<file path="src/rtl/pkt_buf_pkg.sv">
// Shared definitions for the store-and-forward packet buffer.
package pkt_buf_pkg;

  localparam int unsigned PKT_BUF_DEPTH = 64;
  localparam int unsigned PKT_BUF_DW    = 8;

  typedef enum logic [1:0] {
    IDLE   = 2'd0,
    IN_PKT = 2'd1,
    DROP   = 2'd2
  } wr_state_e;

endpackage : pkt_buf_pkg

</file>
<file path="src/rtl/pkt_buf_ram.sv">
// Packet store: flop array with one synchronous write port and one async read port.
module pkt_buf_ram #(
  parameter int unsigned DEPTH = 64,
  parameter int unsigned WIDTH = 9
) (
  input  logic                     clk,
  input  logic                     i_we,
  input  logic [$clog2(DEPTH)-1:0] i_waddr,
  input  logic [WIDTH-1:0]         i_wdata,
  input  logic [$clog2(DEPTH)-1:0] i_raddr,
  output logic [WIDTH-1:0]         o_rdata
);

  logic [WIDTH-1:0] r_mem [DEPTH];

  always_ff @(posedge clk) begin
    if (i_we) begin
      r_mem[i_waddr] <= i_wdata;
    end
  end

  assign o_rdata = r_mem[i_raddr];

endmodule : pkt_buf_ram

</file>
<file path="src/rtl/pkt_sf_buffer.sv">
// Store-and-forward packet buffer: bytes become readable only once their packet's eop is written;
// incomplete or oversize packets are rolled back to the last commit point and counted as drops.
module pkt_sf_buffer
  import pkt_buf_pkg::*;
#(
  parameter int unsigned DEPTH = PKT_BUF_DEPTH,
  parameter int unsigned DW    = PKT_BUF_DW
) (
  input  logic                   clk,
  input  logic                   rst_n,
  input  logic                   w_valid,
  input  logic [DW-1:0]          w_data,
  input  logic                   w_sop,
  input  logic                   w_eop,
  output logic                   w_ready,
  output logic                   r_valid,
  output logic [DW-1:0]          r_data,
  output logic                   r_sop,
  output logic                   r_eop,
  input  logic                   r_ready,
  output logic [$clog2(DEPTH):0] pkt_count,
  output logic [15:0]            drop_count
);

  localparam int unsigned AW = $clog2(DEPTH);
  localparam int unsigned PW = AW + 1;
  localparam int unsigned EW = DW + 1;

  wr_state_e       r_state;
  wr_state_e       w_state_nxt;
  logic [PW-1:0]   r_wr_ptr;
  logic [PW-1:0]   r_cm_ptr;
  logic [PW-1:0]   r_rd_ptr;
  logic [PW-1:0]   r_pkt_cnt;
  logic [15:0]     r_drop_cnt;
  logic            r_first;

  logic [PW-1:0]   w_occ;
  logic            w_full;
  logic            w_stall;
  logic            w_wr_fire;
  logic            w_rd_fire;
  logic            w_we;
  logic            w_rollback;
  logic            w_commit;
  logic            w_drop;
  logic [PW-1:0]   w_waddr;
  logic [EW-1:0]   w_rd_entry;
  logic            w_rd_eop_fire;

  // Occupancy includes the uncommitted tail of the packet being written
  assign w_occ     = r_wr_ptr - r_rd_ptr;
  assign w_full    = (w_occ == PW'(DEPTH));
  assign w_stall   = w_full && (r_pkt_cnt != '0);
  assign w_ready   = ((r_state == IN_PKT) || w_sop) ? !w_stall : 1'b1;
  assign w_wr_fire = w_valid && w_ready;
  assign w_waddr   = w_rollback ? r_cm_ptr : r_wr_ptr;

  always_ff @(posedge clk or negedge rst_n) begin
    if (!rst_n) begin
      r_state <= IDLE;
    end else begin
      r_state <= w_state_nxt;
    end
  end

  always_comb begin
    w_state_nxt = r_state;
    w_we        = 1'b0;
    w_rollback  = 1'b0;
    w_commit    = 1'b0;
    w_drop      = 1'b0;
    if (w_wr_fire) begin
      case (r_state)
        IDLE, DROP: begin
          if (w_sop) begin
            w_we        = 1'b1;
            w_commit    = w_eop;
            w_state_nxt = w_eop ? IDLE : IN_PKT;
          end else if (w_eop) begin
            w_state_nxt = IDLE;
          end
        end
        IN_PKT: begin
          if (w_sop) begin
            w_rollback  = 1'b1;
            w_drop      = 1'b1;
            w_we        = 1'b1;
            w_commit    = w_eop;
            w_state_nxt = w_eop ? IDLE : IN_PKT;
          end else if (w_full) begin
            // Oversize packet: nothing committed can drain, so abandon it
            w_rollback  = 1'b1;
            w_drop      = 1'b1;
            w_state_nxt = w_eop ? IDLE : DROP;
          end else begin
            w_we        = 1'b1;
            w_commit    = w_eop;
            w_state_nxt = w_eop ? IDLE : IN_PKT;
          end
        end
        default: w_state_nxt = IDLE;
      endcase
    end
  end

  assign w_rd_fire     = r_valid && r_ready;
  assign w_rd_eop_fire = w_rd_fire && w_rd_entry[DW];

  always_ff @(posedge clk or negedge rst_n) begin
    if (!rst_n) begin
      r_wr_ptr   <= '0;
      r_cm_ptr   <= '0;
      r_rd_ptr   <= '0;
      r_pkt_cnt  <= '0;
      r_drop_cnt <= '0;
      r_first    <= 1'b1;
    end else begin
      if (w_we) begin
        r_wr_ptr <= w_waddr + PW'(1);
      end else if (w_rollback) begin
        r_wr_ptr <= r_cm_ptr;
      end
      if (w_commit) begin
        r_cm_ptr <= w_waddr + PW'(1);
      end
      if (w_rd_fire) begin
        r_rd_ptr <= r_rd_ptr + PW'(1);
        r_first  <= w_rd_entry[DW];
      end
      case ({w_commit, w_rd_eop_fire})
        2'b10:   r_pkt_cnt <= r_pkt_cnt + PW'(1);
        2'b01:   r_pkt_cnt <= r_pkt_cnt - PW'(1);
        default: r_pkt_cnt <= r_pkt_cnt;
      endcase
      if (w_drop && (r_drop_cnt != 16'hFFFF)) begin
        r_drop_cnt <= r_drop_cnt + 16'd1;
      end
    end
  end

  pkt_buf_ram #(
    .DEPTH (DEPTH),
    .WIDTH (EW)
  ) u_ram (
    .clk     (clk),
    .i_we    (w_we),
    .i_waddr (w_waddr[AW-1:0]),
    .i_wdata ({w_eop, w_data}),
    .i_raddr (r_rd_ptr[AW-1:0]),
    .o_rdata (w_rd_entry)
  );

  // Read side presents the head entry directly; sop is rebuilt from the previous eop
  assign r_valid    = (r_pkt_cnt != '0);
  assign r_data     = r_valid ? w_rd_entry[DW-1:0] : '0;
  assign r_eop      = r_valid && w_rd_entry[DW];
  assign r_sop      = r_valid && r_first;
  assign pkt_count  = r_pkt_cnt;
  assign drop_count = r_drop_cnt;

endmodule : pkt_sf_buffer

</file>
<file path="config.mk">
export PLATFORM = ihp-sg13g2
export DESIGN_NAME = pkt_sf_buffer
export DESIGN_NICKNAME = d
export VERILOG_FILES = /design/src/rtl/pkt_buf_pkg.sv /design/src/rtl/pkt_buf_ram.sv /design/src/rtl/pkt_sf_buffer.sv
export SDC_FILE = /design/constraint.sdc
export NUM_CORES = 1
export LEC_CHECK = 0
export ABC_AREA = 1
export ABC_CLOCK_PERIOD_IN_PS = 3000
export CORE_MARGIN = 25
export CORE_UTILIZATION = 40
export DETAILED_ROUTE_END_ITERATION = 10
export DONT_BUFFER_PORTS = 1
export GPL_TIMING_DRIVEN = 0
export PLACE_DENSITY_LB_ADDON = 0.3
export SLEW_MARGIN = 10
export SYNTH_ARGS = -nofsm -noshare
export SYNTH_HDL_FRONTEND = slang
export SYNTH_SLANG_ARGS = --single-unit
</file>
<file path="constraint.sdc">
create_clock -name clk -period 3 [get_ports clk]
set_clock_uncertainty 0.1 [all_clocks]
set_input_delay 0.6 -clock clk [delete_from_list [all_inputs] [get_ports clk]]
set_output_delay 0.6 -clock clk [all_outputs]
set_load 0.05 [all_outputs]
</file>
## Word level (Yosys, flattened, before mapping)

Memory sizes are Yosys's and may differ from the RTL's.
Cells that the tools add are included.
W data, S select, Z words.

- Memories kept: 1
- Bits of input ports: 14
- Bits in writable memories: 576
- Output and inout port bits: 35
- Bits in latches: 0
- Register bits after elaboration: 47
- ROM bits: 0

Memories:

| memory | depth | width | rd ports | clocked after Yosys merged registers in | wr ports | line | source |
|---|---|---|---|---|---|---|---|
| u_ram.r_mem | 64 | 9 | 1 | 0 | 1 | pkt_buf_ram.sv:14 | `logic [WIDTH-1:0] r_mem [DEPTH];` |

- Reduce and logical (&&, ||, !) cells: 14
- Div/mod/pow operators: 0
- Equality and inequality tests: 7
- Order comparisons: 0
- Muxes and demuxes: 28
- Bitwise logic cells: 0
- Add/sub/neg operators: 6
- Shifts and indexed selects: 0
- Multipliers: 0

Operator list:

| cell | count |
|---|---|
| $add A7 B1 Y7 const B | 3 |
| $add A16 B1 Y16 const B | 1 |
| $mux W1 | 16 |
| $ne A16 B16 Y1 const B | 1 |
| $mux W7 | 2 |
| $pmux W7 S2 | 1 |
| $mux W2 | 5 |
| $mux W8 | 1 |
| $eq A7 B7 Y1 const B | 1 |
| $logic_and A1 B1 Y1 | 7 |
| $reduce_bool A7 Y1 | 1 |
| $sub A7 B1 Y7 const B | 1 |
| $sub A7 B7 Y7 | 1 |
| $eq A2 B1 Y1 const B | 2 |
| $eq A2 B2 Y1 const B | 2 |
| $pmux W1 S2 | 2 |
| $pmux W2 S2 | 1 |
| $ne A3 B3 Y1 const B | 1 |
| $logic_not A2 Y1 | 1 |
| $reduce_and A2 Y1 | 1 |
| $reduce_bool A2 Y1 | 1 |
| $reduce_or A2 Y1 | 1 |
| $logic_not A1 Y1 | 1 |
| $logic_or A1 B1 Y1 | 1 |

## Longest topological paths before layout

Gate-level depths: netlist (run 1).

- Depth in word-level cells: 10
- Depth in mapped cells: 24
- Mapped depth without buffers: 20

## Cells and area by module

A second synthesis (run 1) with hierarchy kept.

- Cells, all modules: 3,765
- Area total of the unflattened synthesis: 60,127.4 µm²

By module, submodules not included:

| module | area an instance (µm²) | seq. area each (µm²) | cells each | times used |
|---|---|---|---|---|
| pkt_buf_ram | 55,529.7 | 28,217.5 | 3,461 | 1 |
| pkt_sf_buffer | 4,597.7 | 2,302.5 | 304 | 1 |

## Worst setup path before layout (run 1)

OpenSTA, ideal clock, no wires.

- Path kind: register -> output
- From: register r_rd_ptr[1]
- To: output port r_data[4]
- Path buffers: 5
- Arrival: 1.761 ns
- Setup slack: 0.539 ns
- Stages on the path, launching flop included: 14
- Required time: 2.300 ns
- Cells stage by stage: dfrbpq_1 -> buf_8 -> inv_8 -> nor2_2 -> buf_8 -> buf_1 -> buf_1 -> buf_1 -> a22oi_1 -> nand3_1 -> nand3_1 -> a22oi_1 -> nor2_1 -> nor3_1

- Cells in the longest elaborated chain, start to end: 2

RTL lines:

| what | line | source |
|---|---|---|
| start, declared | pkt_sf_buffer.sv:33 | `logic [PW-1:0] r_rd_ptr;` |
| start signal, assigned | pkt_sf_buffer.sv:128 | `r_rd_ptr <= r_rd_ptr + PW'(1);` |
| $mem_v2 Z64 W9 | -- |  |
| $mux W8 | pkt_sf_buffer.sv:156 | `assign r_data = r_valid ? w_rd_entry[DW-1:0] : '0;` |
| end, declared | pkt_sf_buffer.sv:17 | `output logic [DW-1:0] r_data,` |

Every way passes these cells.

## Worst setup path in the final report (run 1)

- From: register r_rd_ptr[3]
- To: output port r_data[0]

The elaborated chain is that of the path after synthesis.

==> results of run 1 <==
kinds of logic after synthesis:
| group | Yosys count |
|---|---|
| xor gates and xnor gates | 39 |
| other | 1 |
| muxes | 6 |
| and+or+nand+nor | 1510 |
| buffers and inverters | 400 |
| DFF | 623 |
| AOI/OAI and AO/OA | 813 |
per-layer routing:
layer / GRT usage [%] / part of all wire (%) / vias up
Metal4: 2.95 / 12 / 198
Metal3: 22.9 / 46 / 1952
Metal5: 0.974 / 2.5 / -
Metal1: - / - / 13300
Metal2: 28.3 / 40 / 13700
power by group through the flow:
stage / logic (uW) / clock network, uW / registers (uW)
floorplan: 5470 / 0 / 15900
global placement: 9320 / 0 / 16200
detailed placement: 10200 / 0 / 16300
CTS: 12300 / 7280 / 16200
global route: 14000 / 7580 / 16400
finish: 13500 / 7330 / 16300
synthesized netlist by cell type, drive strengths merged (9+ instances only):
library cell / n / area share (%)
nand2: 832 / 11
o21ai: 626 / 10
dfrbpq: 623 / 55
nand3: 338 / 5.5
buf: 333 / 7.4
nand2b: 236 / 3.8
a21oi: 108 / 1.8
inv: 67 / 0.78
nor2: 66 / 0.96
a22oi: 53 / 1.0
xnor2: 31 / 0.81
a221oi: 15 / 0.39
nor2b: 13 / 0.22
a21o: 11 / 0.25
nor3: 9 / 0.19
path summary, 6_finish.rpt:
path                                         from                end  slack, ns  cells past startpoint
worst min register to register  u_ram.r_mem[8][3]  u_ram.r_mem[8][3]       0.18                      2
min in group asynchronous                   rst_n       pkt_count[3]       0.26                      0
worst min-delay path            u_ram.r_mem[8][3]  u_ram.r_mem[8][3]       0.18                      2
worst max-delay path                  r_rd_ptr[3]          r_data[0]      -0.24                     11
max in group asynchronous                   rst_n        r_rd_ptr[2]       2.50                      0
worst max register to register        r_rd_ptr[0]       pkt_count[5]       0.07                     24
repair_timing:
action / 4_1_cts / 5_1_grt
setup buffers: 52 / 39
pin swaps: 75 / 62
setup endpoints to repair: 452 / 483
resized for setup: 478 / 172
cell type report:
cell class	instances	area, um^2	share of cell area, %
Buffer	333	5340	7.55
Clock buffer	97	4400	6.22
Inverter	67	435	0.615
Timing Repair Buffer	375	5160	7.29
Tie cell	576	4180	5.91
Multi-Input combinational cell	2368	20700	29.3
Clock inverter	1	5.44	0.00769
Sequential cell	623	30500	43.1
per-stage QoR:
stage	TNS (ns)	std cells	utilization, %
floorplan	0	3967	-
global placement	-5.84	3967	43.4
detailed placement	-70.17	4269	45.0
CTS	-2.09	4413	50.5
global route	-2.00	4440	51.3
finish	-1.34	4440	51.3
worst min-delay path: stages (launching register included):
cell	delay [ns]
dfrbpq_1	0.17
nand2_1	0.04
o21ai_1	0.04
registers in the layout, indices dropped and copies added, names as in the netlist:
| register | cells |
|---|---|
| r_rd_ptr | 7 |
| r_state | 2 |
| r_wr_ptr | 7 |
| drop_count | 16 |
| u_ram.r_mem | 576 |
| pkt_count | 7 |
| r_cm_ptr | 7 |
| r_first | 1 |
==> results.md, run 1 <==
* #FFs+latches synth at roughly 620
* Max Slew Vio Count at 0
* WP data arrival at about 2.5 ns
* Violated checks: max-fanout violations, negative setup slack
* Tot GR Track Use at 13.6%
* Max cap viols at 0
* Die Y at about 420 um
* Post-synthesis mux area share at 0.196%
* Min-delay worst type: reg -> reg
* Finished Cell Area at 0.0708 mm^2
* First-pass GRT wire length at ~260,000 um
* Share of layout cells above drive strength 1 at between 15 and 20%
* Clock tree buffer depth at 3
* H-tree depth at 4
* Most common cell after layout, fill and taps aside: nand2_1
* Slack of the critical path at -0.240 ns
* CP bufs+invs at 6
* CP startpoint kind: flip-flop
* Switching part of the total at 32.3%
* Fill count at 7,680
* Post-CTS Hold Buffers at 0
* Main combinational cell family by area after synthesis: simple AND/OR/NAND/NOR gates
* Wirelength per Cell at 43.3 um
* Vias at about 29,000
* WL Metal4 at 22,300 um
* Post-synthesis xor/xnor area fraction at 1.02%
* Cell Rows at slightly below 100
* Outcome: finished with violations
* CP Class: reg -> out
* Core footprint at approximately 0.14 mm^2
* Most frequent cells in the layout: 792 x nand2_1, 626 x o21ai_1, 617 x dfrbpq_1
* Post-DP HPWL at between 100,000 and 150,000 um
* Reg clk slew, reported paths at about 0.03 ns
* # clock sinks at about 620
* Fin crit share at 108%
* CP delay by family, top: buffers and inverters
* Die width at between 400 and 500 um
* Final ANT Viol Nets at 0
* Syn Inst Count at around 3,400
* Power Internal at around 25,000 uW
* GR Overflow Total at 0
* Warnings from Yosys at 1
* Final hold slack at between 0.15 and 0.2 ns
* Top Ports at 49
* Initial Util at between 40% and 50%
* Post-synthesis sequential area ratio at 54.8%
* Final net count at 4,453
* Library cells used by synthesis at 35
* WP data required at about 2.3 ns
* TritonCTS clock tree: built
* Tap Cells at 0
* Synthesized cell area at 0.0557 mm^2
* Compound-Gate Fraction of Synth Area at a little over an eighth
* DR iter-0 viols at 2,825
* Leak pwr at 4.71 uW
* First drt pass iteration count at 5
* Ant diodes at 0
* Area Overhead vs Synth at 27.2%
* Worst-margin pin slew at roughly 0.57 ns
* WL Metal2 at slightly below 80,000 um
* Cell Chain, Critical Path: buf_8 > inv_4 > buf_1 > buf_2 > nor2_1 > buf_1 > buf_2 > a221oi_1 > a221oi_1 > nor2_2 > nor2_2
* Dpl ws at -2.39 ns
* CTS root buffer: buf_16
* Final Critical Period at 3.24 ns
* Placed instance area at 0.0620 mm^2
* Max incr delay on CP at roughly 0.27 ns
* Routed WL at slightly below 200,000 um
* PortBufs at 0
* Crit Path Max Fanout at 8
* Clock group share of total power at between 10% and 20%
* Fmax achieved at a little over 300 MHz
* Seq pwr share at 43.9%
* VDD IR-drop max at 13.2 mV
* Antenna violations before repair at 0
* Largest net degree at the start of global routing at between 40 and 50
* GP Congestion at just over 0.6
* Power share of the combinational group at a little over a third
* Ys flop type: dfrbpq_1
* Total power at between 30,000 and 40,000 uW
* Worst skew pair latency at approximately 0.35 ns
* PD cells at 524 mW/mm^2
* CTS Buf Count at 95
* CP Capture Type: output port
* Fin. Hold Viols at 0
* Slew HR at ~77%
* Max-fanout violation count at 1
* DR WL Metal3 at roughly 90,000 um
* Simple-gate share of the synthesized area at ~22%
* Avg Vias per Cell at ~6.6
* Unrepaired setup endpoints after global routing: yes
* Vias in the first global route at about 28,000
* Post-synthesis average cell area at approximately 16 um^2
* Detailed-route DRC error count at 0
* Slowest CP cell: a221oi_1
* Net Sw Power at roughly 12,000 uW
* Die area at between 0.15 and 0.2 mm^2
* Final setup vio count at 8
(Power assumes the default switching activity.)
==> inputs of run 2 (changes only) <==
CORE_MARGIN = not set   (was 25)
==> results.md, run 2 (synthesized netlist as in run 1, its figures left out) <==
* PD cells at 523 mW/mm^2
* Fin cells at around 4,400
* Max FFs per register at around 580
* Die Y at 408 um
* Metal2 Use GR at 31.1%
* Final net count at ~4,400
* Dpl ws at -2.45 ns
* WP data required at between 2 and 2.5 ns
* Final Critical Period at 3.18 ns
* First drt pass iteration count at 7
* Fin crit share at 106%
* WL Metal2 at between 70,000 and 80,000 um
* Area Overhead vs Synth at 27.1%
* DR WL Metal3 at 87,800 um
* Vias at ~30,000
* VDD IR-drop max at roughly 16 mV
* Largest net degree at the start of global routing at 48
* Total power at roughly 37,000 uW
* WL Metal4 at between 20,000 and 25,000 um
* Wirelength per Cell at 43.0 um
* Cell Chain, Critical Path: buf_8 > inv_4 > buf_1 > buf_2 > buf_2 > buf_2 > nand3_1 > nand3_1 > nand3_1 > a21oi_2
* Most flop-heavy register: u_ram.r_mem
* Reg clk slew, reported paths at 0.03 ns
* Avg Vias per Cell at about 6.6
* Util after Layout at about half
* Metal3 GRT Util at roughly 25%
* Share of layout cells above drive strength 1 at 15.2%
* First-pass GRT wire length at 254,000 um
* Top Ports at slightly below 50
* CP Class: reg -> out
* Most Crowded Layer GR: Metal2
* Ant diodes at 0
* Outcome: finished with violations
* Leak pwr at between 4 and 5 uW
* Post-DP HPWL at 145,000 um
* GP Congestion at a little under 0.6
* CP Capture Type: output port
* Final ANT Viol Nets at 0
* Unrepaired setup endpoints after global routing: yes
* Metal4 usage at approximately 2.2%
* Slowest CP cell: a21oi_2
* Fmax achieved at around 310 MHz
* Initial Util at about two fifths
* CTS root buffer: buf_16
* WP data arrival at approximately 2.5 ns
* Slew HR at ~80%
* Crit Path Max Fanout at 8
* H-tree depth at 4
* Max cap viols at 0
* Tap Cells at 0
* # clock sinks at roughly 620
* Final setup vio count at 8
* Max Slew Vio Count at 0
* Post-CTS Hold Buffers at 0
* Slack of the critical path at -0.178 ns
* GR Overflow Total at 0
* Fin. Hold Viols at 0
* Clock tree buffer depth at 3
* Fill count at between 7,000 and 8,000
* Max-fanout violation count at 1
* Routed WL at 191,000 um
* PortBufs at 0
* Detailed-route DRC error count at 0
* DR iter-0 viols at about 3,100
* TritonCTS clock tree: built
* CTS Buf Count at 95
* Antenna violations before repair at 3
* Cell Rows at between 90 and 100
* Core footprint at ~0.14 mm^2
* CP startpoint kind: flip-flop
* Placed cells at between 4,000 and 5,000
* Violated checks: max-fanout violations, negative setup slack
* Worst-margin pin slew at ~0.5 ns
* Most frequent cells in the layout: 795 x nand2_1, 626 x o21ai_1, 616 x dfrbpq_1
* Die width at 408 um
* Final hold slack at roughly 0.19 ns
* Tot GR Track Use at between 10 and 15%
* Vias in the first global route at roughly 27,000
* Min-delay worst type: reg -> reg
* Max incr delay on CP at 0.36 ns
* Worst skew pair latency at approximately 0.35 ns
* Most common cell after layout, fill and taps aside: nand2_1
* Die area at 0.166 mm^2
[run 2: critical path: cells and delay by family (launching register included)]
kind	cells	cell delay (ns)
AO/OA/AOI/OAI	1	0.36
buffers and inverters	6	1.07
AND/OR/NAND/NOR	3	0.51
flip-flops	1	0.18
[run 2: worst paths after layout]
check | depth (start not counted) | from | to | slack [ns]
min in group asynchronous | 0 | rst_n | drop_count[8] | 0.25
min | 2 | u_ram.r_mem[29][3] | u_ram.r_mem[29][3] | 0.19
max in group asynchronous | 0 | rst_n | r_rd_ptr[2] | 2.50
min reg2reg | 2 | u_ram.r_mem[29][3] | u_ram.r_mem[29][3] | 0.19
max reg2reg | 24 | r_rd_ptr[3] | u_ram.r_mem[28][1] | 0.07
max | 10 | r_rd_ptr[3] | r_data[5] | -0.18
[run 2: routing by layer]
layer   vias to the layer above  part of all wire, %
Metal1                    13300                    -
Metal2                    13800                   41
Metal3                     1929                   46
Metal4                      243                   11
Metal5                        -                  2.3
[run 2: area by class of cell]
type / instances / area (um^2) / area share [%]
plain buffers: 330 / 5260 / 7.44
clock inverters: 1 / 5.44 / 0.00769
multi-input cells: 2368 / 20700 / 29.2
inverters: 67 / 443 / 0.626
tie cells: 576 / 4180 / 5.91
repair buffers: 374 / 5250 / 7.43
clock buffers: 97 / 4400 / 6.22
flip-flops and latches: 623 / 30500 / 43.1
[run 2: repair_timing]
action | CTS | global route
endpoints found under the setup margin | 450 | 466
gates resized for setup | 427 | 213
pin swaps | 67 | 81
setup buffers | 29 | 45
[run 2: report_power, final]
part	internal, uW	switching (uW)
sequential	15100	1160
combinational	5290	8090
clock	4700	2630
total	25100	11900
[run 2: metrics by stage]
stage               TNS [ns]  area, um^2
finish                 -1.13       70800
floorplan                  0       59800
detailed placement    -67.64       62000
CTS                    -2.67       69200
global route           -1.81       70800
global placement       -5.98       59800
==> inputs of run 3 (changes only) <==
ABC_AREA = 0   (was 1)
CTS_CLUSTER_DIAMETER = 60   (was not set)
SYNTH_HIERARCHICAL = 1   (was not set)
==> results.md, run 3 <==
* Vias at 19,300
* Final hold slack at between 0.15 and 0.2 ns
* CP Launch Point: pkt_count[0]
* CTS root buffer: buf_16
* Worst-margin pin slew at 0.474 ns
* WP data required at roughly 3.1 ns
* CP Capture Type: flip-flop
* CP startpoint kind: flip-flop
* VDD IR-drop max at ~8.2 mV
* Reg-to-reg slack, setup at roughly 0.11 ns
* Initial Util at around 40%
* Outcome: finished with violations
* Final setup vio count at 0
* Synth top area share at between 50% and 60%
* Final Critical Period at approximately 2.9 ns
* Final net count at ~3,000
* Worst R2R Start: pkt_count[0]
* Power Internal at about 27,000 uW
* Syn Inst Count at about 2,000
* Core footprint at approximately 0.14 mm^2
* CTS Buf Count at 108
* Post-CTS Hold Buffers at 0
* WL Metal2 at around 66,000 um
* H-tree depth at 4
* Most flop-heavy register: u_ram/r_mem
* Synth area leader: dfrbpq_1
* Routed WL at ~130,000 um
* Tap Cells at 0
* Die width at ~400 um
* Placed cells at approximately 2,800
* Fin crit share at 96.5%
* Max FFs per register at approximately 580
* Min-delay worst type: reg -> reg
* Net Sw Power at roughly 8300 uW
* Vias in the first global route at around 20,000
* Seq pwr share at about 47%
* Leak pwr at about 4.8 uW
* Fin cells at roughly 3,000
* Switching part of the total at between 20% and 30%
* Area Overhead vs Synth at 23.9%
* Most frequent cell after synthesis: dfrbpq_1
* Most common cell after layout, fill and taps aside: dfrbpq_1
* Warnings from Yosys at 4
* Clock group share of total power at around 25%
* Final ANT Viol Nets at 0
* Tot GR Track Use at a little over a tenth
* Reg clk slew, reported paths at ~0.020 ns
* Wirelength per Cell at 44.7 um
* First-pass GRT wire length at between 150,000 and 200,000 um
* Max cap viols at 0
* WP data arrival at just over 3 ns
* Slew HR at between 80% and 90%
* Cell Rows at between 90 and 100
* TritonCTS clock tree: built
* Synthesized cell area at roughly 0.055 mm^2
* Die area at 0.164 mm^2
* PortBufs at 0
* Worst skew pair latency at between 0.3 and 0.4 ns
* Clock tree buffer depth at 3
* DR iter-0 viols at 1,164
* Detailed-route DRC error count at 0
* Synth cell count leaders: 623 x dfrbpq_1, 601 x mux2_1, 152 x mux4_1
* # clock sinks at 623
* Ys flop type: dfrbpq_1
* Largest net degree at the start of global routing at 48
* Most frequent cells in the layout: 613 x dfrbpq_1, 601 x mux2_1, 576 x tiehi
* Unrepaired setup endpoints after global routing: yes
* Top post-synthesis cells by area: dfrbpq_1 56%, mux2_1 20%, mux4_1 11%, buf_4 2.1%, buf_8 1.8%
* Share of layout cells above drive strength 1 at about 15%
* Critical R2R Capture: u_ram/r_mem[43][7]
* Power share of the combinational group at 27.9%
* Fin. Hold Viols at 0
* Die Y at roughly 400 um
* #FFs+latches synth at between 600 and 700
* First drt pass iteration count at 5
* Max Slew Vio Count at 0
* R2R depth at 19
* Violated checks: max-fanout violations
* Library cells used by synthesis at 38
* GR Overflow Total at 0
* Post-synthesis sequential area ratio at a little under three fifths
* Post-synthesis average cell area at ~27 um^2
* Crit Path Max Fanout at 8
* Max-fanout violation count at 2
* Top Ports at 49
* Post-DP HPWL at between 100,000 and 150,000 um
* CP endpoint: u_ram/r_mem[43][7]
* CP Class: reg -> reg
* DR WL Metal3 at just over 60,000 um
* PD cells at 519 mW/mm^2
* Fmax achieved at 346 MHz
* Antenna violations before repair at 2
* GP Congestion at ~0.5
* Total power at about 35,000 uW
* Avg Vias per Cell at around 6.5
* WL Metal4 at between 5000 and 6000 um
[run 3: cell types whose count changed in the layout (fill, tap and decap cells not counted), sizes merged, moves of 209 or more]
cell | before | now
mux2 | 6 | 601
nand2 | 832 | 44
nand2b | 236 | 27
o21ai | 626 | 20
buf | 801 | 559
nand3 | 338 | 25
[run 3: final cells by class]
cell class / count / area, um^2
Buffer: 221 / 3220
Inverter: 25 / 136
Multi-Input combinational cell: 1178 / 21100
Sequential cell: 623 / 30500
Tie cell: 576 / 4180
Antenna cell: 1 / 5.44
Clock buffer: 127 / 5500
Timing Repair Buffer: 211 / 2770
Clock inverter: 34 / 230
Fill cell: 7045 / 67700
[run 3: logic make-up after synthesis]
family | synth area share (%)
muxes | 30.6
DFF | 55.9
and+or+nand+nor | 4.68
buffers and inverters | 5.63
AOI/OAI and AO/OA | 1.87
xor gates and xnor gates | 1.38
other | 0.0133
[run 3: layer usage]
layer   up-vias  global-route usage [%]  share of wire [%]
Metal2     9354                    24.1                 49
Metal1     9405                       -                  -
Metal4       15                   0.748                4.3
Metal5        -                  0.0414               0.30
Metal3      563                    17.6                 46
[run 3: through the flow]
| stage | instance area [um^2] | setup WS (ns) | util, % | TNS, ns |
|---|---|---|---|---|
| finish | 67700 | 0.106 | 50.0 | 0 |
| floorplan | 58800 | 0.540 | - | 0 |
| global route | 67700 | -0.0370 | 50.0 | -0.537 |
| CTS | 66800 | 0.00113 | 49.4 | 0 |
| detailed placement | 60100 | -0.867 | 44.4 | -174.33 |
| global placement | 58800 | -0.0717 | 43.5 | -0.126 |
[run 3: critical path, cell delays in order (launching register included)]
cell      delay [ns]
dfrbpq_2        0.28
or4_1           0.26
or2_1           0.12
buf_4           0.07
buf_4           0.09
or4_1           0.18
buf_8           0.09
and2_1          0.07
buf_2           0.09
buf_2           0.09
buf_4           0.09
o21ai_1         0.16
buf_8           0.13
nor2b_2         0.12
nand3_1         0.14
buf_8           0.15
nor2_2          0.07
buf_4           0.11
buf_4           0.15
mux2_1          0.19
[run 3: worst min-delay path by stage]
stage | cells after the start | slack, ns | start | to
3_3_place_gp | 1 | 0.19 | r_rd_ptr[6] | r_rd_ptr[6]
6_report | 1 | 0.20 | r_rd_ptr[6] | r_rd_ptr[6]
4_1_cts | 1 | 0.19 | w_eop | r_state[0]
3_5_place_dp | 1 | 0.19 | r_rd_ptr[6] | r_rd_ptr[6]
2_1_floorplan | 1 | 0.17 | r_rd_ptr[6] | r_rd_ptr[6]
5_1_grt | 0 | 0.18 | rst_n | drop_count[7]
[run 3: power groups by stage]
| stage | Clock, uW | Sequential [uW] | Combinational [uW] |
|---|---|---|---|
| 2_1_floorplan | 0 | 16200 | 6490 |
| 3_3_place_gp | 0 | 16500 | 8380 |
| 3_5_place_dp | 0 | 16700 | 9020 |
| 4_1_cts | 8710 | 16600 | 9410 |
| 5_1_grt | 9040 | 16800 | 10300 |
| 6_report | 8710 | 16600 | 9820 |
[run 3: timing repair]
action | in CTS | in global routing
setup buffers | 6 | 23
setup endpoints to repair | 558 | 514
pin swaps | 25 | 26
resized for setup | 220 | 70
